## src/rtl/fifo_wr_if.sv

```systemverilog
// Write-side port bundle between a data producer and the test FIFO.
// valid/ready: a word on din is transferred on every rising edge where wr_en=1; full=1 forbids wr_en.
interface fifo_wr_if #(
  parameter int DATA_W = 6
) ();
  logic [DATA_W-1:0] din;
  logic              wr_en;
  logic              full;
  logic              empty;

  modport master (output din, output wr_en, input full, input empty);
  modport slave  (input din, input wr_en, output full, output empty);
endinterface

```

## src/rtl/fifo_wr_ctrl.sv

```systemverilog
// Burst producer for the test FIFO: settle after enable, write an incrementing
// stream in bursts honouring full, then wait for the FIFO to drain before the next burst.
module fifo_wr_ctrl #(
  parameter int DATA_W    = 6,
  parameter int BURST_LEN = 8,
  parameter int START_DLY = 10,
  parameter int CNT_W     = 16
) (
  input  logic             clk,
  input  logic             rst,
  input  logic             en,
  fifo_wr_if.master        fifo,
  output logic             busy,
  output logic             burst_done,
  output logic [CNT_W-1:0] wr_total,
  output logic [1:0]       state_dbg
);

  typedef enum logic [1:0] {
    IDLE       = 2'd0,
    SETTLE     = 2'd1,
    WRITE      = 2'd2,
    DRAIN_WAIT = 2'd3
  } state_t;

  // In until-full mode the burst counter only has to remember "at least one write".
  localparam int             BCW         = (BURST_LEN < 2) ? 1 : $clog2(BURST_LEN + 1);
  localparam logic [BCW-1:0] BL_VAL      = BCW'(BURST_LEN);
  localparam logic [BCW-1:0] BL_LAST     = BCW'(BURST_LEN - 1);
  localparam logic [7:0]     SETTLE_LAST = 8'(START_DLY - 1);

  state_t            r_state;
  state_t            w_state_nxt;
  logic [7:0]        r_settle_cnt;
  logic [7:0]        w_settle_nxt;
  logic [BCW-1:0]    r_burst_cnt;
  logic [BCW-1:0]    w_burst_nxt;
  logic              r_burst_done;
  logic              w_done_nxt;
  logic [DATA_W-1:0] r_din;
  logic [CNT_W-1:0]  r_wr_total;
  logic              w_room;
  logic              w_wr_en;

  assign w_room  = (BURST_LEN == 0) || (r_burst_cnt < BL_VAL);
  assign w_wr_en = (r_state == WRITE) && !fifo.full && w_room;

  always_comb begin
    w_state_nxt  = r_state;
    w_settle_nxt = r_settle_cnt;
    w_burst_nxt  = r_burst_cnt;
    w_done_nxt   = 1'b0;
    case (r_state)
      IDLE: begin
        if (en) begin
          w_state_nxt  = SETTLE;
          w_settle_nxt = 8'd0;
        end
      end
      SETTLE: begin
        if (!en) begin
          w_state_nxt = IDLE;
        end else if (r_settle_cnt == SETTLE_LAST) begin
          w_state_nxt = WRITE;
        end else begin
          w_settle_nxt = r_settle_cnt + 8'd1;
        end
      end
      WRITE: begin
        if (w_wr_en) begin
          w_burst_nxt = (BURST_LEN == 0) ? BCW'(1) : r_burst_cnt + BCW'(1);
        end
        // Dropping enable lets the in-flight write land but abandons the burst silently.
        if (!en) begin
          w_state_nxt = IDLE;
          w_burst_nxt = '0;
        end else if ((BURST_LEN != 0) && w_wr_en && (r_burst_cnt == BL_LAST)) begin
          w_state_nxt = DRAIN_WAIT;
          w_done_nxt  = 1'b1;
          w_burst_nxt = '0;
        end else if ((BURST_LEN == 0) && fifo.full && (r_burst_cnt != '0)) begin
          w_state_nxt = DRAIN_WAIT;
          w_done_nxt  = 1'b1;
          w_burst_nxt = '0;
        end
      end
      DRAIN_WAIT: begin
        if (!en) begin
          w_state_nxt = IDLE;
        end else if (fifo.empty) begin
          w_state_nxt = WRITE;
        end
      end
      default: w_state_nxt = IDLE;
    endcase
  end

  always_ff @(posedge clk) begin
    if (rst) begin
      r_state      <= IDLE;
      r_settle_cnt <= 8'd0;
      r_burst_cnt  <= '0;
      r_burst_done <= 1'b0;
      r_din        <= '0;
      r_wr_total   <= '0;
    end else begin
      r_state      <= w_state_nxt;
      r_settle_cnt <= w_settle_nxt;
      r_burst_cnt  <= w_burst_nxt;
      r_burst_done <= w_done_nxt;
      if (w_wr_en) begin
        r_din      <= r_din + DATA_W'(1);
        r_wr_total <= r_wr_total + CNT_W'(1);
      end
    end
  end

  assign fifo.din    = r_din;
  assign fifo.wr_en  = w_wr_en;
  assign busy        = (r_state != IDLE);
  assign burst_done  = r_burst_done;
  assign wr_total    = r_wr_total;
  assign state_dbg   = r_state;

endmodule

```

## src/flat_wrapper.sv

```systemverilog
// flat-port wrapper written by rule: the top's interface ports become plain ports
module fifo_wr_ctrl_flat 
#(
  parameter int DATA_W    = 6,
  parameter int BURST_LEN = 8,
  parameter int START_DLY = 10,
  parameter int CNT_W     = 16
)
  (clk, rst, en, busy, burst_done, wr_total, state_dbg, fifo_din, fifo_wr_en, fifo_full, fifo_empty);
  fifo_wr_if #(.DATA_W(DATA_W)) fifo_i ();
  input  logic clk;
  input  logic rst;
  input  logic en;
  output logic busy;
  output logic burst_done;
  output logic [CNT_W-1:0] wr_total;
  output logic [1:0] state_dbg;
  output wire logic [$bits(fifo_i.din)-1:0] fifo_din;
  output wire logic [$bits(fifo_i.wr_en)-1:0] fifo_wr_en;
  input wire logic [$bits(fifo_i.full)-1:0] fifo_full;
  input wire logic [$bits(fifo_i.empty)-1:0] fifo_empty;
  assign fifo_din = fifo_i.din;
  assign fifo_wr_en = fifo_i.wr_en;
  assign fifo_i.full = fifo_full;
  assign fifo_i.empty = fifo_empty;
  fifo_wr_ctrl #(.DATA_W(DATA_W), .BURST_LEN(BURST_LEN), .START_DLY(START_DLY), .CNT_W(CNT_W)) u_core (.clk(clk), .rst(rst), .en(en), .fifo(fifo_i), .busy(busy), .burst_done(burst_done), .wr_total(wr_total), .state_dbg(state_dbg));
endmodule
```

## config.mk

```make
export PLATFORM = ihp-sg13g2
export DESIGN_NAME = fifo_wr_ctrl_flat
export DESIGN_NICKNAME = d
export VERILOG_FILES = /design/src/rtl/fifo_wr_if.sv /design/src/rtl/fifo_wr_ctrl.sv /design/src/flat_wrapper.sv
export SDC_FILE = /design/constraint.sdc
export NUM_CORES = 1
export LEC_CHECK = 0
export BUFFER_PORTS_ARGS = -buffer_cell sg13g2_buf_2
export CAP_MARGIN = 20
export CORE_MARGIN = 20
export CORE_UTILIZATION = 30
export CTS_BUF_LIST = sg13g2_buf_4
export CTS_CLUSTER_DIAMETER = 50
export CTS_CLUSTER_SIZE = 8
export DETAILED_ROUTE_END_ITERATION = 10
export PLACE_DENSITY = 0.54
export RECOVER_POWER = 50
export SLEW_MARGIN = 20
export SYNTH_ARGS = -nofsm -noshare
export SYNTH_HDL_FRONTEND = slang
export SYNTH_SLANG_ARGS = --single-unit
export TNS_END_PERCENT = 30
```

## constraint.sdc

```tcl
create_clock -name clk -period 1.4 [get_ports clk]
set_clock_uncertainty 0.2 [all_clocks]
set_input_delay 0.21 -clock clk [delete_from_list [all_inputs] [get_ports clk]]
set_output_delay 0.21 -clock clk [all_outputs]
set_load 0.005 [all_outputs]
```

==> results of run 1 <==
## tightest hold or removal path, delay by kind of cell
family          cells  cell delay, ns
buf+inv             1            0.09
compound gates      1            0.04
simple gates        1            0.07
## stage by stage
step	area, µm²	setup WS, ns	power (mW)	hold slack (ns)
floorplan	3750	0.119	1.48	0.0718
global placement	4090	0.0806	1.50	0.0865
detailed placement	4090	0.0670	1.50	0.0870
CTS	4250	0.0904	1.99	0.00563
global route	4210	0.0134	2.04	0.0153
finish	4210	0.108	1.97	0.0121
## logic make-up (layout without fill, tap and decap cells)
family                 count (synthesis)  after routing  synth area share, %
multiplexers                           7              7                 3.64
XOR/XNOR                              19             19                 7.90
other                                  1             37                0.208
AO/OA/AOI/OAI                         14             14                 3.74
AND/OR/NAND/NOR                      108            108                 28.9
flip-flops                            37             37                 51.9
buffers and inverters                 15             71                 3.69
## worst min-delay path by stage
| stage | startpoint | to | slack (ns) |
|---|---|---|---|
| floorplan | u_core.r_burst_cnt[3] | u_core.r_burst_cnt[3] | 0.07 |
| global placement | u_core.r_burst_cnt[2] | u_core.burst_done | 0.09 |
| detailed placement | u_core.r_burst_cnt[3] | u_core.r_burst_cnt[3] | 0.09 |
| CTS | fifo_empty | u_core.state_dbg[0] | 0.006 |
| global route | fifo_empty | u_core.state_dbg[0] | 0.02 |
| finish | en | u_core.state_dbg[1] | 0.01 |
## cell usage after synthesis, drive strengths merged, types with 3 or more instances
cell and n:
nand4 15, buf 7, nand2b 3, nor4 3, mux2 7, inv 8, or2 3, nand3 9
xnor2 11, xor2 8, dfrbpq 37, nor3 11, and4 5, nor2b 14, o21ai 4, nand2 7
nor2 30, a21oi 9
## flip-flops by register name, indices dropped and copies added, names as in the netlist
signal               cells
u_core.fifo.din          6
u_core.r_burst_cnt       4
u_core.state_dbg         2
u_core.burst_done        1
u_core.wr_total         16
u_core.r_settle_cnt      8
## layout make-up
type / instances / area (µm²)
sequential: 37 / 1810
multi-input combinational: 148 / 1550
tie: 37 / 269
timing repair buffer: 51 / 390
fill: 736 / 6770
clock inverter: 3 / 16.3
clock buffer: 9 / 131
inverter: 8 / 43.5
## power by group
group,switching (mW),internal [mW]
sequential,0.00184,1.43
combinational,0.0393,0.0165
clock,0.241,0.242
## routing by layer
metal   global-route usage (%)  share of wire, %
Metal2                    10.0                55
Metal3                    6.39                45
Metal4                       0              0.24
Metal5                       0                 0
## timing repair
action                                  in CTS  in global routing
endpoints found under the hold margin        1                  0
endpoints found under the setup margin       1                  0
resized for setup                            1                  0
hold buffers                                 1                  0
setup buffers                                0                  0
==> flow_metrics.env, run 1 <==
export IMPL_synth_top_area_cell="dfrbpq_1"
export IMPL_layout_drive_gt1_share_pct=6.83
export IMPL_gr_total_overflow=0
export IMPL_reg2reg_from="u_core.wr_total[2]"
export IMPL_drt_iter0_markers=55
export IMPL_min_path_type="in2reg"
export IMPL_critPathCapture="u_core.wr_total[13]"
export IMPL_mostFrequentLayoutCell="buf_1"
export IMPL_detail_route_antenna_nets=0
export IMPL_cts_sinks=37
export IMPL_dp_hpwl_mm=4.68
export IMPL_die_area_mm2=0.0219
export IMPL_critPathTopFamily="simple AND/OR/NAND/NOR gates"
export IMPL_cts_root_buf="buf_4"
export IMPL_cp_arrival_ns=1.20
export IMPL_ioPinCount=32
export IMPL_rows=27
export IMPL_taps=0
export IMPL_vias=1522
export IMPL_mostFrequentLayoutCells="buf_1, dfrbpq_1, tiehi"
export IMPL_drv_fanout=0
export IMPL_cts_buffers=9
export IMPL_syn_avg_cell_area_um2=17.4
export IMPL_grt_max_degree=9
export IMPL_stdcell_count=293
export IMPL_status="finished clean"
export IMPL_reg2reg_to="u_core.wr_total[13]"
export IMPL_synth_top_area_share_pct=51.9
export IMPL_dp_cells=280
export IMPL_p_leak_nw=426
export IMPL_h_tree_depth=3
export IMPL_synth_ff_type="dfrbpq_1"
export IMPL_relSlewSlack_pct=90.5
export IMPL_grt_pass1_wl_mm=9.60
export IMPL_core_mm2=0.0110
export IMPL_start_util_pct=31.8
export IMPL_timing_final_crit_period_ns=1.29
export IMPL_wl_per_cell_um=20.3
export IMPL_hold_depth=3
export IMPL_post_route_util_pct=38.3
export IMPL_reg2regPathDepth=4
export IMPL_finalWirelength_mm=5.96
export IMPL_diodes=0
export IMPL_die_w_um=148
export IMPL_ys_warn_count=1
export IMPL_yosysSeqAreaShare_pct=51.9
export IMPL_drt_metal2_wl_mm=3.25
export IMPL_start_kind="register"
export IMPL_crit_type="reg2reg"
export IMPL_hold_violations=0
export IMPL_regToRegSetupSlack_ns=0.11
export IMPL_drcViolationCount=0
export IMPL_crit_cells=4
export IMPL_critPathBufInv=0
export IMPL_worst_ep_required_time_ns=1.31
export IMPL_worstSetupStartpoint="u_core.wr_total[2]"
export IMPL_max_freq_mhz=774
export IMPL_tightest_slew_ns=0.239
export IMPL_cp_slowest_cell="and4_1"
export IMPL_drv_cap=0
export IMPL_routabilityCongestion=0.506
export IMPL_crit_top_cell="and4_1"
export IMPL_rsz0062_at_grt="false"
export IMPL_grtUsageTotal_pct=3.99
export IMPL_crit_chain="and4_1 -> and4_1 -> nand4_1 -> mux2_1"
export IMPL_viasPerCell=5.19
export IMPL_die_h_um=148
export IMPL_syn2layout_area_growth_pct=20.5
export IMPL_insertion_delay_ns=0.23
export IMPL_metal3RoutedLength_mm=2.69
export IMPL_antenna_found_initial=0
export IMPL_tns_ns=0
export IMPL_cts_buffer_depth=2
export IMPL_finalMaxSlewViolations=0
export IMPL_power_density_mw_per_mm2=468
export IMPL_syn_area_mm2=0.00349
export IMPL_route_metal4_wl_um=14
export IMPL_cts_tree="done"
export IMPL_postSynthCellCount=201
export IMPL_worstSetupEndpointType="register"
export IMPL_clk_pin_slew_ns=0.04
export IMPL_port_buffers=31
export IMPL_grt_pass1_vias=1606
export IMPL_drtPass1Iterations=4
export IMPL_synthTopCellsByArea="dfrbpq_1, nor2_1, nand4_1, xnor2_1, mux2_1"
export IMPL_final_net_count=297
export IMPL_ys_ff_latch=37
export IMPL_min_period_over_period_pct=92.3
export IMPL_setup_violations=0
export IMPL_worstPathMaxFanout=7
export IMPL_vdd_drop_max_mv=2.47
export IMPL_critPathMaxStageDelay_ns=0.27
export IMPL_synth_cell_types=31
No activity file was read; power rests on OpenSTA's default activity.
==> run 2: changes to the inputs <==
--- a/config.mk
+++ b/config.mk
@@ -13,8 +13,8 @@
 export CTS_CLUSTER_DIAMETER = 50
 export CTS_CLUSTER_SIZE = 8
 export DETAILED_ROUTE_END_ITERATION = 10
+export GPL_TIMING_DRIVEN = 0
 export PLACE_DENSITY = 0.54
-export RECOVER_POWER = 50
 export SLEW_MARGIN = 20
 export SYNTH_ARGS = -nofsm -noshare
 export SYNTH_HDL_FRONTEND = slang
==> run 2 against run 1 <==
Effect of this change:
- register-to-register slack got worse by 0.05 ns
- sequential share of layout area fell by 0.75 points
- via count rose by 0.92%
- sequential power barely moved
- global-route usage rose by 0.33 points
- wire length rose by 4.1%
- setup slack got worse by 0.050 ns
- first-iteration DRC count rose by 22%
- largest power group unchanged
==> flow_metrics.env, run 2 (synthesized netlist as in run 1, its figures left out) <==
export IMPL_drv_cap=0
export IMPL_cts_buffer_depth=2
export IMPL_mostFrequentLayoutCell="tiehi"
export IMPL_grt_pass1_vias=1706
export IMPL_min_period_over_period_pct=95.8
export IMPL_drtPass1Iterations=4
export IMPL_hold_violations=0
export IMPL_cp_slowest_cell="dfrbpq_2"
export IMPL_cts_buffers=9
export IMPL_crit_chain="nor2_1 -> buf_2 -> buf_2 -> nand4_1 -> buf_4 -> nor3_2 -> mux2_1"
export IMPL_wl_per_cell_um=21.4
export IMPL_p_leak_nw=427
export IMPL_relSlewSlack_pct=86.9
export IMPL_route_metal4_wl_um=57
export IMPL_die_h_um=148
export IMPL_worstSetupEndpointType="register"
export IMPL_finalWirelength_mm=6.20
export IMPL_grt_pass1_wl_mm=10.4
export IMPL_routabilityCongestion=0.507
export IMPL_max_freq_mhz=745
export IMPL_cts_root_buf="buf_4"
export IMPL_viasPerCell=5.30
export IMPL_grt_max_degree=9
export IMPL_diodes=0
export IMPL_crit_type="reg2reg"
export IMPL_die_area_mm2=0.0219
export IMPL_detail_route_antenna_nets=0
export IMPL_post_route_util_pct=39.1
export IMPL_vdd_drop_max_mv=3.73
export IMPL_cp_arrival_ns=1.26
export IMPL_mostFrequentLayoutCells="tiehi, dfrbpq_1, buf_2"
export IMPL_critPathTopFamily="buffers and inverters"
export IMPL_taps=0
export IMPL_start_kind="register"
export IMPL_dp_hpwl_mm=4.72
export IMPL_h_tree_depth=3
export IMPL_dp_cells=274
export IMPL_power_density_mw_per_mm2=462
export IMPL_layout_drive_gt1_share_pct=18.3
export IMPL_setup_violations=0
export IMPL_start_util_pct=31.8
export IMPL_syn2layout_area_growth_pct=23.0
export IMPL_largest_reg_flops=16
export IMPL_critPathMaxStageDelay_ns=0.22
export IMPL_crit_top_cell="buf_2"
export IMPL_worst_ep_required_time_ns=1.32
export IMPL_fillers=714
export IMPL_rsz0062_at_grt="true"
export IMPL_port_buffers=30
export IMPL_tightest_slew_ns=0.330
export IMPL_worstPathMaxFanout=8
export IMPL_final_net_count=294
export IMPL_drcViolationCount=0
export IMPL_clk_pin_slew_ns=0.04
export IMPL_cts_sinks=37
export IMPL_timing_final_crit_period_ns=1.34
export IMPL_grtUsageTotal_pct=4.32
export IMPL_vias=1536
export IMPL_cts_tree="done"
export IMPL_gr_total_overflow=0
export IMPL_ioPinCount=32
export IMPL_stdcell_count=290
export IMPL_min_path_type="in2reg"
export IMPL_metal3RoutedLength_mm=2.76
export IMPL_fin_ws_ns=0.0582
export IMPL_antenna_found_initial=0
export IMPL_core_mm2=0.0110
export IMPL_drv_fanout=0
export IMPL_drt_iter0_markers=67
export IMPL_critPathBufInv=3
export IMPL_finalMaxSlewViolations=0
export IMPL_status="finished clean"
export IMPL_place_worst_setup_slack_ns=-0.294
export IMPL_insertion_delay_ns=0.23
export IMPL_die_w_um=148
export IMPL_rows=27
export IMPL_drt_metal2_wl_mm=3.38
==> run 2: area by class of cell <==
class / instances / area [µm²] / share of cell area (%)
inverters: 8 / 43.5 / 1.01
tie cells: 37 / 269 / 6.25
clock inverters: 3 / 16.3 / 0.380
multi-input cells: 148 / 1550 / 36.0
flip-flops and latches: 37 / 1820 / 42.3
clock buffers: 9 / 131 / 3.04
plain buffers: 6 / 61.7 / 1.44
repair buffers: 42 / 410 / 9.55
==> run 2: final timing paths <==
| path | from | end | slack [ns] | depth (start not counted) |
|---|---|---|---|---|
| max | u_core.state_dbg[0] | u_core.wr_total[15] | 0.06 | 7 |
| min | en | u_core.r_burst_cnt[0] | 0.02 | 3 |
| max reg2reg | u_core.state_dbg[0] | u_core.wr_total[15] | 0.06 | 7 |
| min reg2reg | u_core.r_burst_cnt[3] | u_core.r_burst_cnt[3] | 0.10 | 2 |
==> run 2: tightest hold or removal path, cell delays in order <==
cell and delay [ns]:
buf_2 0.09, nand3_1 0.05, a21oi_1 0.05
==> run 2: per-stage QoR <==
stage | instance area, µm² | TNS, ns | hold slack (ns) | total power, mW
6_report | 4290 | 0 | 0.0155 | 1.98
3_3_place_gp | 4020 | -0.0437 | 0.0861 | 1.50
5_1_grt | 4290 | -0.0391 | 0.00175 | 2.05
2_1_floorplan | 3750 | 0 | 0.0718 | 1.48
4_1_cts | 4270 | 0 | 0.00448 | 2.00
3_5_place_dp | 4080 | -2.38 | 0.0853 | 1.50
==> run 2: repair_timing <==
action	4_1_cts	5_1_grt
gates resized for setup	8	3
setup buffers	2	2
pin swaps	2	1
hold endpoints to repair	1	0
hold buffers	1	0
endpoints found under the setup margin	14	7
==> run 2: metal layers <==
metal | global-route usage [%] | vias up | share of wire (%)
Metal1 | - | 865 | -
Metal3 | 6.74 | 7 | 45
Metal5 | 0 | - | 0
Metal2 | 11.1 | 664 | 55
Metal4 | 0 | 0 | 0.92
==> run 2: power by group <==
part | switching [mW] | total (mW) | internal (mW)
logic | 0.0389 | 0.0552 | 0.0163
registers | 0.00281 | 1.43 | 1.43
clock network | 0.252 | 0.494 | 0.242
total | 0.294 | 1.98 | 1.69
==> run 3: changes to the inputs <==
--- a/config.mk
+++ b/config.mk
@@ -6,8 +6,6 @@
 export NUM_CORES = 1
 export LEC_CHECK = 0
 export BUFFER_PORTS_ARGS = -buffer_cell sg13g2_buf_2
-export CAP_MARGIN = 20
-export CORE_MARGIN = 20
 export CORE_UTILIZATION = 30
 export CTS_BUF_LIST = sg13g2_buf_4
 export CTS_CLUSTER_DIAMETER = 50
==> run 3 against run 2 <==
Effect of this change:
- global-route usage is 0.063 points higher
- combinational power increased by 4.2%
- cell area increased by 0.97%
- register-to-register slack hardly changed
- non-clock buffer count grew 1
- setup slack got worse by 0.023 ns
- clock power fell by 1%
- largest power group unchanged
- highest routed layer unchanged
==> flow_metrics.env, run 3 (synthesized netlist as in run 1, its figures left out) <==
export IMPL_status="finished clean"
export IMPL_drtPass1Iterations=3
export IMPL_reg2reg_to="u_core.wr_total[15]"
export IMPL_crit_type="in2reg"
export IMPL_cts_buffer_depth=2
export IMPL_regArea_mm2=0.00182
export IMPL_cts_tree="done"
export IMPL_cts_sinks=37
export IMPL_worst_ep_required_time_ns=1.30
export IMPL_mostFrequentLayoutCells="tiehi, dfrbpq_1, buf_2"
export IMPL_metal3RoutedLength_mm=2.67
export IMPL_hp_start="rst"
export IMPL_drcViolationCount=0
export IMPL_finalMaxSlewViolations=0
export IMPL_wl_per_cell_um=20.8
export IMPL_viasPerCell=5.17
export IMPL_drt_metal2_wl_mm=3.35
export IMPL_place_worst_setup_slack_ns=-0.362
export IMPL_grt_pass1_vias=1634
export IMPL_min_path_type="in2reg"
export IMPL_taps=0
export IMPL_cts_root_buf="buf_4"
export IMPL_cts_buffers=9
export IMPL_ioPinCount=32
export IMPL_hold_violations=0
export IMPL_setup_violations=0
export IMPL_relSlewSlack_pct=86.4
export IMPL_tightest_slew_ns=0.342
export IMPL_routabilityCongestion=0.483
export IMPL_die_area_mm2=0.0204
export IMPL_vdd_drop_max_mv=4.35
export IMPL_fillers=740
export IMPL_max_freq_mhz=733
export IMPL_drv_cap=0
export IMPL_start_util_pct=30.7
export IMPL_worstPathMaxFanout=6
export IMPL_drt_iter0_markers=40
export IMPL_worstSetupEndpointType="register"
export IMPL_grt_max_degree=9
export IMPL_port_buffers=30
export IMPL_min_period_over_period_pct=97.5
export IMPL_hold_depth=3
export IMPL_power_density_mw_per_mm2=456
export IMPL_syn2layout_area_growth_pct=24.2
export IMPL_grt_pass1_wl_mm=9.87
export IMPL_grtUsageTotal_pct=4.39
export IMPL_clk_pin_slew_ns=0.04
export IMPL_mostFrequentLayoutCell="tiehi"
export IMPL_fin_ws_ns=0.0357
export IMPL_gr_total_overflow=0
export IMPL_drv_fanout=0
export IMPL_vias=1504
export IMPL_layout_drive_gt1_share_pct=19.6
export IMPL_largest_reg_flops=16
export IMPL_timing_final_crit_period_ns=1.36
export IMPL_diodes=0
export IMPL_core_mm2=0.0114
export IMPL_multiInputGateArea_mm2=0.00157
export IMPL_power_total_mw=1.98
export IMPL_route_metal4_wl_um=24
export IMPL_finalWirelength_mm=6.04
export IMPL_start_kind="input pin"
export IMPL_rsz0062_at_grt="true"
export IMPL_hold_path_end="u_core.wr_total[8]"
export IMPL_insertion_delay_ns=0.23
export IMPL_regToRegSetupSlack_ns=0.07
export IMPL_dp_hpwl_mm=4.58
export IMPL_rows=28
export IMPL_reg2reg_from="u_core.state_dbg[1]"
export IMPL_p_leak_nw=452
export IMPL_highest_layer="Metal4"
export IMPL_die_h_um=143
export IMPL_die_w_um=143
export IMPL_antenna_found_initial=0
export IMPL_cp_arrival_ns=1.26
export IMPL_detail_route_antenna_nets=0
export IMPL_h_tree_depth=3
export IMPL_reg2regPathDepth=7
export IMPL_final_net_count=295
## run 3: worst max-delay path, stage by stage
cell           delay, ns
dlygate4sd3_1       0.35
buf_4               0.10
nand3b_1            0.19
buf_1               0.12
nor3_1              0.12
xnor2_1             0.12
nor2_1              0.04
## run 3: cell type report
| cell class | count | share of cell area [%] |
|---|---|---|
| sequential | 37 | 42.0 |
| tie | 37 | 6.19 |
| timing repair buffer | 43 | 9.87 |
| clock buffer | 9 | 3.01 |
| multi-input combinational | 148 | 36.2 |
| buffer | 6 | 1.42 |
| clock inverter | 3 | 0.377 |
| inverter | 8 | 1.00 |
## run 3: routing by layer
metal	track usage [%]	up-vias
Metal5	0	-
Metal4	0	0
Metal3	7.21	4
Metal2	10.7	631
Metal1	-	869
## run 3: how the worst max path moves through the flow
| stage | from | endpoint | slack [ns] | cells after the start |
|---|---|---|---|---|
| 3_3_place_gp | u_core.state_dbg[1] | u_core.wr_total[15] | -0.08 | 5 |
| 4_1_cts | u_core.state_dbg[0] | u_core.wr_total[15] | 0.002 | 7 |
| 3_5_place_dp | u_core.state_dbg[1] | u_core.wr_total[15] | -0.36 | 7 |
| 6_report | en | u_core.r_settle_cnt[6] | 0.04 | 7 |
| 2_1_floorplan | u_core.state_dbg[1] | u_core.wr_total[15] | 0.12 | 5 |
| 5_1_grt | u_core.state_dbg[1] | u_core.wr_total[15] | -0.02 | 7 |
## run 3: timing repair
action | in CTS | in global routing
gates resized for setup | 9 | 8
hold buffers | 1 | 0
setup buffers | 2 | 3
endpoints found under the setup margin | 16 | 9
hold endpoints to repair | 1 | 0
pin swaps | 1 | 1
## run 3: per-stage QoR
step	utilization, %	area, µm²	hold slack (ns)	setup TNS, ns	instances
after floorplan	-	3750	0.0718	0	237
after global placement	35.4	4020	0.0837	-0.121	267
after detailed placement	35.8	4080	0.0924	-2.50	274
after CTS	37.6	4280	0.00367	0	288
after global routing	38.1	4340	0.0123	-0.0435	291
final	38.1	4340	0.0156	0	291
## run 3: where the power goes
part | internal (mW) | total [mW] | switching (mW)
registers | 1.43 | 1.43 | 0.00347
logic | 0.0182 | 0.0575 | 0.0393
clock network | 0.242 | 0.488 | 0.246
